==> config.mk <==
export PLATFORM = ihp-sg13g2
export DESIGN_NAME = sqrt_key_entry
export DESIGN_NICKNAME = d
export VERILOG_FILES = /design/src/rtl/sqrt_key_entry.sv
export SDC_FILE = /design/constraint.sdc
export NUM_CORES = 1
export LEC_CHECK = 0
export BUFFER_PORTS_ARGS = -buffer_cell sg13g2_buf_2
export CAP_MARGIN = 20
export CORE_AREA = 22 22 101 162
export CTS_BUF_LIST = sg13g2_buf_16
export CTS_CLUSTER_SIZE = 8
export DETAILED_ROUTE_END_ITERATION = 6
export DIE_AREA = 0 0 123 184
export PLACE_DENSITY = 0.92
export SYNTH_ARGS = -nofsm -noshare
export SYNTH_HDL_FRONTEND = slang
export SYNTH_SLANG_ARGS = --single-unit
==> constraint.sdc <==
create_clock -name clk -period 1.85 [get_ports clk]
set_input_delay 0.4625 -clock clk [delete_from_list [all_inputs] [get_ports clk]]
set_output_delay 0.4625 -clock clk [all_outputs]
set_load 0.05 [all_outputs]
==> src/rtl/sqrt_key_entry.sv <==
// Keypad front end for the BCD square-root stage: collects up to six digits,
// holds the operand for a settle window on ENTER, then captures the root.
module sqrt_key_entry #(
  parameter int unsigned SETTLE_CYCLES = 4
) (
  input  logic        clk,
  input  logic        rst,
  input  logic        key_valid,
  input  logic [3:0]  key_code,
  output logic [23:0] in_dec,
  input  logic [23:0] out_dec,
  output logic [23:0] disp_dec,
  output logic [2:0]  digit_cnt,
  output logic        busy,
  output logic        done
);

  localparam logic [3:0] SETTLE_INIT = 4'(SETTLE_CYCLES - 1);
  localparam logic [3:0] KEY_CLEAR   = 4'hA;
  localparam logic [3:0] KEY_BKSP    = 4'hB;
  localparam logic [3:0] KEY_ENTER   = 4'hC;

  // ENTRY: collecting digits | SETTLE: operand frozen, waiting | SHOW: result on display
  typedef enum logic [1:0] {
    S_ENTRY  = 2'd0,
    S_SETTLE = 2'd1,
    S_SHOW   = 2'd2
  } state_t;

  state_t      state, state_nxt;
  logic [23:0] entry, entry_nxt;
  logic [23:0] result, result_nxt;
  logic [2:0]  cnt_nxt;
  logic [3:0]  settle_cnt, settle_nxt;
  logic        done_nxt;
  logic        is_digit;

  assign is_digit = (key_code <= 4'd9);

  always_ff @(posedge clk) begin
    if (rst) begin
      state      <= S_ENTRY;
      entry      <= '0;
      result     <= '0;
      digit_cnt  <= '0;
      settle_cnt <= '0;
      done       <= 1'b0;
    end else begin
      state      <= state_nxt;
      entry      <= entry_nxt;
      result     <= result_nxt;
      digit_cnt  <= cnt_nxt;
      settle_cnt <= settle_nxt;
      done       <= done_nxt;
    end
  end

  always_comb begin
    state_nxt  = state;
    entry_nxt  = entry;
    result_nxt = result;
    cnt_nxt    = digit_cnt;
    settle_nxt = settle_cnt;
    done_nxt   = 1'b0;
    case (state)
      S_ENTRY: begin
        if (key_valid) begin
          if (is_digit) begin
            if (digit_cnt < 3'd6) begin
              entry_nxt = {entry[19:0], key_code};
              cnt_nxt   = digit_cnt + 3'd1;
            end
          end else if (key_code == KEY_CLEAR) begin
            entry_nxt = '0;
            cnt_nxt   = '0;
          end else if (key_code == KEY_BKSP) begin
            entry_nxt = {4'h0, entry[23:4]};
            if (digit_cnt != 3'd0) cnt_nxt = digit_cnt - 3'd1;
          end else if (key_code == KEY_ENTER) begin
            settle_nxt = SETTLE_INIT;
            state_nxt  = S_SETTLE;
          end
        end
      end
      S_SETTLE: begin
        // keys are dropped here, including one arriving on the capture edge
        if (settle_cnt == 4'd0) begin
          result_nxt = out_dec;
          done_nxt   = 1'b1;
          state_nxt  = S_SHOW;
        end else begin
          settle_nxt = settle_cnt - 4'd1;
        end
      end
      S_SHOW: begin
        if (key_valid) begin
          if (is_digit) begin
            entry_nxt = {20'h0, key_code};
            cnt_nxt   = 3'd1;
            state_nxt = S_ENTRY;
          end else if (key_code == KEY_CLEAR) begin
            entry_nxt = '0;
            cnt_nxt   = '0;
            state_nxt = S_ENTRY;
          end else if (key_code == KEY_BKSP) begin
            state_nxt = S_ENTRY;
          end else if (key_code == KEY_ENTER) begin
            settle_nxt = SETTLE_INIT;
            state_nxt  = S_SETTLE;
          end
        end
      end
      default: state_nxt = S_ENTRY;
    endcase
  end

  assign in_dec   = entry;
  assign disp_dec = (state == S_SHOW) ? result : entry;
  assign busy     = (state == S_SETTLE);

endmodule

### Word level (Yosys, flattened, before mapping)

Index checks and enable logic that the tools add are counted.

* logic and storage cells: 84
* output and inout port bits: 53
* flip-flop bits (word level): 58
* input port bits: 31

* order comparisons: 2
* reduce and logical (&&, ||, !) cells: 12
* bitwise logic cells: 1
* add/subtract/negate cells: 3
* equality and inequality tests: 21
* mux-type cells: 39

Operator list (number)
* 24-bit two-way mux: 9
* 24-bit case mux with 2 select lines: 1
* 3-bit two-way mux: 9
* 4-bit two-way mux: 6
* 2-bit two-way mux: 10
* 2-bit inequality test (second input constant): 9
* 7-bit AND reduction: 2
* 4-bit equality test (second input constant): 3
* 6-bit AND reduction: 2
* 4-bit inequality test (second input constant): 2
* 4-bit case mux with 2 select lines: 1
* 2-bit by 1-bit inequality test with 1-bit output (second input constant): 3
* 3-bit inequality test (second input constant): 2
* 2-bit case mux with 3 select lines: 1
* 3-bit case mux with 2 select lines: 1
* 4-bit <= comparator (second input constant): 1
* 4-bit zero test: 1
* 2-bit nonzero test: 2
* 2-bit OR reduction: 2
* 4-bit by 1-bit subtractor with 4-bit output (second input constant): 1
* 3-bit by 1-bit adder with 3-bit output (second input constant): 1
* 3-bit less-than comparator (second input constant): 1
* 3-bit nonzero test: 1
* 3-bit by 1-bit subtractor with 3-bit output (second input constant): 1
* other kinds (6): 6

### Depth between registers and ports, before layout

Gate-level depths: netlist of run 1.

* depth after elaboration: 7
* mapped depth: 9
* depth with buffers taken out: 6

### Worst setup path before layout of run 1

Ideal clock, no wire load.

* kind: register -> output
* start point: register state[0]
* end point: output disp_dec[10]
* buffers on the path: 2
* stages on the path, launching flop included: 5
* arrival: 1.090 ns
* path slack: 0.298 ns
* required time: 1.387 ns
* path through: dfrbpq_1 -> nand2b_1 -> buf_1 -> buf_1 -> mux2_1

* longest elaborated chain between the ends: 2

RTL lines
* from (decl): line 30 `state_t state, state_nxt;`
* from (signal assigned): line 49 `state <= state_nxt;`
* 2-bit equality test: line 118 `assign disp_dec = (state == S_SHOW) ? result : entry;`
* 24-bit two-way mux: line 118
* to (decl): line 12 `output logic [23:0] disp_dec,`

Every way passes these cells.

### Worst setup path after layout of run 1

* start point: register state[0]
* end point: output disp_dec[23]

Same word-level chain as after synthesis.

==> results of run 1 <==
==> power by group through the flow <==
stage / registers, mW / clock network, mW / logic (mW)
global route: 1.74 / 1.87 / 0.217
detailed placement: 1.75 / 0 / 0.195
floorplan: 1.76 / 0 / 0.113
finish: 1.74 / 1.81 / 0.201
CTS: 1.74 / 1.83 / 0.197
global placement: 1.75 / 0 / 0.189
==> placed cells by master (no fill, tap or decap), drive strengths merged, types with 2 or more instances in the layout <==
cell type	n
inv	13
or2	4
nand4	5
nand3b	16
nand2	68
a21oi	39
and2	3
nor2	7
a22oi	20
buf	140
a221oi	3
nor2b	3
tiehi	58
o21ai	28
dfrbpq	58
a21o	3
mux2	24
nand2b	9
and3	2
nand3	6
nor4	2
nor3	5
==> layer usage <==
metal	track usage (%)	part of all wire, %
Metal4	0.400	6.4
Metal5	0	0.22
Metal3	10.1	36
Metal2	25.6	57
==> per-stage QoR <==
stage	total power, mW	utilization, %	hold slack (ns)	std cells	instance area, um^2
after floorplan	1.88	-	0.273	400	6050
after global placement	1.94	64.2	0.281	496	6880
after detailed placement	1.94	64.2	0.286	496	6880
after CTS	3.76	71.7	0.292	519	7680
after global routing	3.83	71.7	0.309	519	7680
final	3.75	71.7	0.289	519	7680
==> registers in the layout, indices dropped and copies added (netlist names) <==
register / cells
digit_cnt: 3
done: 1
in_dec: 24
result: 24
settle_cnt: 4
state: 2
==> final timing paths <==
| check | start | to | slack (ns) |
|---|---|---|---|
| min | result[4]$_SDFFE_PP0P_ | result[4]$_SDFFE_PP0P_ | 0.29 |
| max reg2reg | state[0]$_SDFFE_PP0P_ | result[13]$_SDFFE_PP0P_ | 0.44 |
| min reg2reg | result[4]$_SDFFE_PP0P_ | result[4]$_SDFFE_PP0P_ | 0.29 |
| max | state[0]$_SDFFE_PP0P_ | disp_dec[23] | 0.09 |
==> kinds of logic after synthesis <==
family                 after synthesis  synth area share, %
buffers and inverters               34                 5.08
other                                1                0.129
AO/OA/AOI/OAI                       93                 16.1
AND/OR/NAND/NOR                    132                 20.4
flip-flops                          58                 50.4
multiplexers                        24                 7.72
XOR/XNOR                             1                0.257
==> worst min-delay path, stage by stage (launching register included) <==
cell and delay [ns]:
dfrbpq_1 0.17, nand2_1 0.03, a21oi_1 0.05
==> layout make-up <==
type	instances	area share, %
clock buffer	17	10.0
clock inverter	6	0.425
inverter	7	0.496
multi-input combinational	250	32.6
sequential	58	37.0
tie	58	5.48
timing repair buffer	123	13.9
==> results.json, run 1 <==
{
  "synth_most_common_cell": "nand2_1",
  "synth_area_per_cell_um2": 16.4,
  "hold_viol_final": 0,
  "hold_path_depth": 2,
  "switching_share_pct": 16.7,
  "drc_errors": 0,
  "crit_chain": "nand2b_1, buf_2, buf_2, mux2_1, buf_2",
  "tightestPinTransition_ns": 0.370,
  "htreeDepth": 4,
  "initial_core_util_pct": 52.7,
  "ff_latch_area_um2": 2840,
  "timing.fmax_ghz": 0.568,
  "cp_top_family": "buffers and inverters",
  "die_y_um": 184,
  "synth_seq_area_share_pct": 50.4,
  "num_tap_cells": 0,
  "cts_resized": 0,
  "hp-class": "flip-flop to flip-flop",
  "p_int_mw": 3.12,
  "cp_common_cell": "buf_2",
  "ys_ff_latch": 58,
  "violations": "max-fanout violations",
  "post-place-ws_ns": 0.169,
  "path_class": "flip-flop to output pin",
  "holdBufCountCts": 0,
  "gr-usage-all-layers_pct": 8.47,
  "antenna_left": 0,
  "worstPathArrival_ns": 1.30,
  "status": "complete, but fails checks",
  "wl_metal2_mm": 7.95,
  "gr-total-overflow": 0,
  "power_frac_comb_pct": 5.4,
  "drv_fanout": 1,
  "synth_cell_types": 28,
  "worstPathRequired_ns": 1.39,
  "clockRootBuffer": "buf_16",
  "yosys.area.top_type": "dfrbpq_1",
  "ioPinCount": 84,
  "grt_max_degree": 17,
  "multi_input_area_um2": 2510,
  "period_needed_ns": 1.76,
  "worst_r2r_path_depth": 7,
  "leakagePower_nw": 243,
  "synth_ff_type": "dfrbpq_1",
  "cts_num_sinks": 58,
  "post-route-period-util_pct": 95.2,
  "vias": 3138,
  "maxCapViolCount": 0,
  "synth.area.top_cells": "dfrbpq_1 (50%), nand2_1 (8.7%), mux2_1 (7.7%)",
  "grt_pass1_wl_mm": 20.7,
  "power.density_nw_per_um2": 488,
  "critPathMaxStageDelay_ns": 0.25,
  "yosysWarnings": 1,
  "relSlewSlack_pct": 85.2,
  "rows": 36,
  "area_growth_pct": 36.2,
  "routed_wirelength_mm": 13.9,
  "fillers": 496,
  "viasPerCell": 6.05,
  "clkTransAtPathRegs_ns": 0.02,
  "syn_area_um2": 5640,
  "n_antenna_cell": 0,
  "clock_latency_ns": 0.21,
  "slew_violations": 0,
  "antenna_found_initial": 0,
  "worst_path_max_delay_cell": "nand2b_1",
  "dp_hpwl_mm": 10.8,
  "wl_metal4_um": 893,
  "p_sw_mw": 0.628,
  "rsz0062_at_grt": "no",
  "end_kind": "output pin",
  "dieArea_um2": 22600,
  "synth_top_area_share_pct": 50.4,
  "start_kind": "flip-flop",
  "drt_iter0_drc": 270,
  "synth_cells": 343,
  "postCtsSetupBuffers": 0,
  "crit_fanout": 8,
  "port_buffers": 83,
  "skew_ns": 0.00563,
  "path_depth": 5,
  "metal3RoutedLength_mm": 5.00,
  "post_drt_wl_per_cell_um": 26.7,
  "cts_buffers": 17,
  "clock_path_buffers": 2,
  "nets": 546,
  "dr.pass1.iters": 4,
  "grt_pass1_vias": 2876,
  "setup_tns_ns": 0,
  "finalSetupViolations": 0,
  "place.gp.congestion": 0.555,
  "p_seq_share_pct": 46.3,
  "core_area_um2": 10700,
  "cp_num_buf_inv": 3,
  "yosys-top-cells-count": "nand2_1 (68), dfrbpq_1 (58), a21oi_1 (39), o21ai_1 (28), mux2_1 (24)",
  "die_w_um": 123,
  "p_clk_share_pct": 48.4,
  "layout-drive-gt1-share_pct": 20.6,
  "ir_drop_v": 0.00731,
  "cts_tree": "built",
  "setup_slack_ns": 0.0887
}
No activity file was read; power rests on OpenSTA's default activity.
==> run 2, diff against run 1 <==
==> constraint.sdc (replaced) <==
create_clock -name clk -period 1.85 [get_ports clk]
set_input_delay 0.2775 -clock clk [delete_from_list [all_inputs] [get_ports clk]]
set_output_delay 0.2775 -clock clk [all_outputs]
set_load 0.05 [all_outputs]
==> run 2 against run 1 <==
  * Maximum frequency up 9.3%
  * Critical endpoint is now disp_dec[22]
  * The flow still finishes with violations (max-fanout violations)
  * Sequential power about the same
  * Non-clock buffer count down 5
  * Die area unchanged
  * Cell area down 0.64%
  * First-iteration DRC count down 0.74%
  * Register-to-register slack worse by 0.06 ns
==> results.json, run 2 (synthesis gave the netlist of run 1 again) <==
{
  "status": "complete, but fails checks",
  "violations": "max-fanout violations",
  "gr-usage-all-layers_pct": 8.41,
  "wl_metal4_um": 758,
  "cp_common_cell": "buf_2",
  "hold_viol_final": 0,
  "grt_pass1_wl_mm": 20.5,
  "rsz0062_at_grt": "no",
  "maxCapViolCount": 0,
  "skew_ns": 0.00732,
  "power_frac_comb_pct": 5.3,
  "clkTransAtPathRegs_ns": 0.02,
  "post_drt_wl_per_cell_um": 26.4,
  "r2r-start": "state[0]$_SDFFE_PP0P_",
  "die_y_um": 184,
  "final_util_pct": 71.2,
  "metal3RoutedLength_mm": 5.10,
  "place.gp.congestion": 0.557,
  "dieArea_um2": 22600,
  "grt_pass1_vias": 2895,
  "htreeDepth": 4,
  "ioPinCount": 84,
  "cts_tree": "built",
  "core_area_um2": 10700,
  "routed_wirelength_mm": 13.6,
  "path_class": "flip-flop to output pin",
  "critPathMaxStageDelay_ns": 0.25,
  "clockRootBuffer": "buf_16",
  "relSlewSlack_pct": 84.7,
  "cp-startpoint": "state[0]$_SDFFE_PP0P_",
  "antenna_left": 0,
  "drt_iter0_drc": 268,
  "vias": 3077,
  "ir_drop_v": 0.00806,
  "n_antenna_cell": 0,
  "port_buffers": 83,
  "mostFrequentLayoutCell": "buf_2",
  "initial_core_util_pct": 52.7,
  "viasPerCell": 5.99,
  "drv_fanout": 1,
  "tightestPinTransition_ns": 0.384,
  "placed_cell_area_um2": 6830,
  "final_area_um2": 7630,
  "reg2reg_to": "in_dec[9]$_SDFFE_PP0P_",
  "timing.fmax_ghz": 0.621,
  "switching_share_pct": 16.6,
  "rows": 36,
  "post-route-period-util_pct": 87.1,
  "worstPathRequired_ns": 1.57,
  "final_cell_mix": "buf_2 (87), nand2_1 (68), dfrbpq_1 (58), tiehi (58), a21oi_1 (39)",
  "layout-drive-gt1-share_pct": 20.4,
  "slew_violations": 0,
  "nets": 541,
  "clock_path_buffers": 2,
  "setup_tns_ns": 0,
  "worst_path_max_delay_cell": "dfrbpq_1",
  "highest_layer": "Metal4",
  "p_clk_share_pct": 48.3,
  "start_kind": "flip-flop",
  "crit_end": "disp_dec[22]",
  "cts_buffers": 17,
  "hp-class": "input port to flip-flop",
  "die_w_um": 123,
  "drc_errors": 0,
  "p_sw_mw": 0.621,
  "end_kind": "output pin",
  "grt_max_degree": 17,
  "cts_resized": 0,
  "crit_fanout": 8,
  "p_seq_share_pct": 46.4,
  "power.density_nw_per_um2": 490,
  "worst_r2r_path_depth": 6,
  "ff2ff_setup_slack_ns": 0.38,
  "worstPathArrival_ns": 1.33,
  "p_int_mw": 3.12,
  "postCtsSetupBuffers": 0,
  "holdBufCountCts": 0,
  "antenna_found_initial": 0,
  "cts_num_sinks": 58,
  "area_growth_pct": 35.3,
  "period_needed_ns": 1.61,
  "dr.pass1.iters": 4,
  "wl_metal2_mm": 7.70,
  "clock_latency_ns": 0.21,
  "finalSetupViolations": 0,
  "leakagePower_nw": 250,
  "dp_hpwl_mm": 10.5,
  "crit_chain": "nand2b_1, buf_2, buf_2, mux2_1, buf_2",
  "gr-total-overflow": 0,
  "num_tap_cells": 0,
  "fillers": 485
}
run 2: changes by cell type in the layout (fill, tap and decap cells not counted):
cell   before  now
buf_8       1    0
buf_4       0    1
buf_2      89   87
buf_1      33   30
run 2: worst min path at each step:
stage,startpoint,endpoint,slack [ns],depth (start not counted)
after global routing,rst,result[1]$_SDFFE_PP0P_,0.22,2
after detailed placement,result[18]$_SDFFE_PP0P_,result[18]$_SDFFE_PP0P_,0.29,2
after CTS,rst,result[7]$_SDFFE_PP0P_,0.22,2
after global placement,result[0]$_SDFFE_PP0P_,result[0]$_SDFFE_PP0P_,0.28,2
after floorplan,result[0]$_SDFFE_PP0P_,result[0]$_SDFFE_PP0P_,0.27,2
final,rst,result[1]$_SDFFE_PP0P_,0.23,2
run 2: per-stage QoR:
stage | total power, mW | worst slack, ns | cells | hold slack (ns)
final | 3.74 | 0.239 | 514 | 0.231
after global placement | 1.93 | 0.320 | 491 | 0.280
after CTS | 3.75 | 0.221 | 514 | 0.219
after floorplan | 1.88 | 0.483 | 400 | 0.273
after detailed placement | 1.94 | 0.245 | 491 | 0.286
after global routing | 3.83 | 0.132 | 514 | 0.219
run 2: cell type report:
type	count	area, um^2	share of cell area (%)
clock buffers	17	771	10.1
repair buffers	118	1020	13.4
tie cells	58	421	5.52
clock inverters	6	32.7	0.428
flip-flops and latches	58	2840	37.2
inverters	7	38.1	0.499
multi-input cells	250	2510	32.8
run 2: metal layers:
layer   vias to the layer above  GRT usage [%]
Metal1                     1538              -
Metal2                     1408           24.9
Metal3                      131           10.6
Metal4                        0          0.189
Metal5                        -              0
run 2: worst max-delay path, delay by kind of cell, from the launching register on:
| family | cells | cell delay [ns] |
|---|---|---|
| flip-flops | 1 | 0.25 |
| multiplexers | 1 | 0.19 |
| buffers and inverters | 3 | 0.49 |
| AND/OR/NAND/NOR | 1 | 0.18 |
run 2: power by group through the flow:
stage	clock network, mW	logic (mW)	registers [mW]
6_report	1.81	0.197	1.74
5_1_grt	1.88	0.215	1.74
4_1_cts	1.82	0.194	1.74
3_5_place_dp	0	0.191	1.75
3_3_place_gp	0	0.186	1.75
2_1_floorplan	0	0.113	1.76
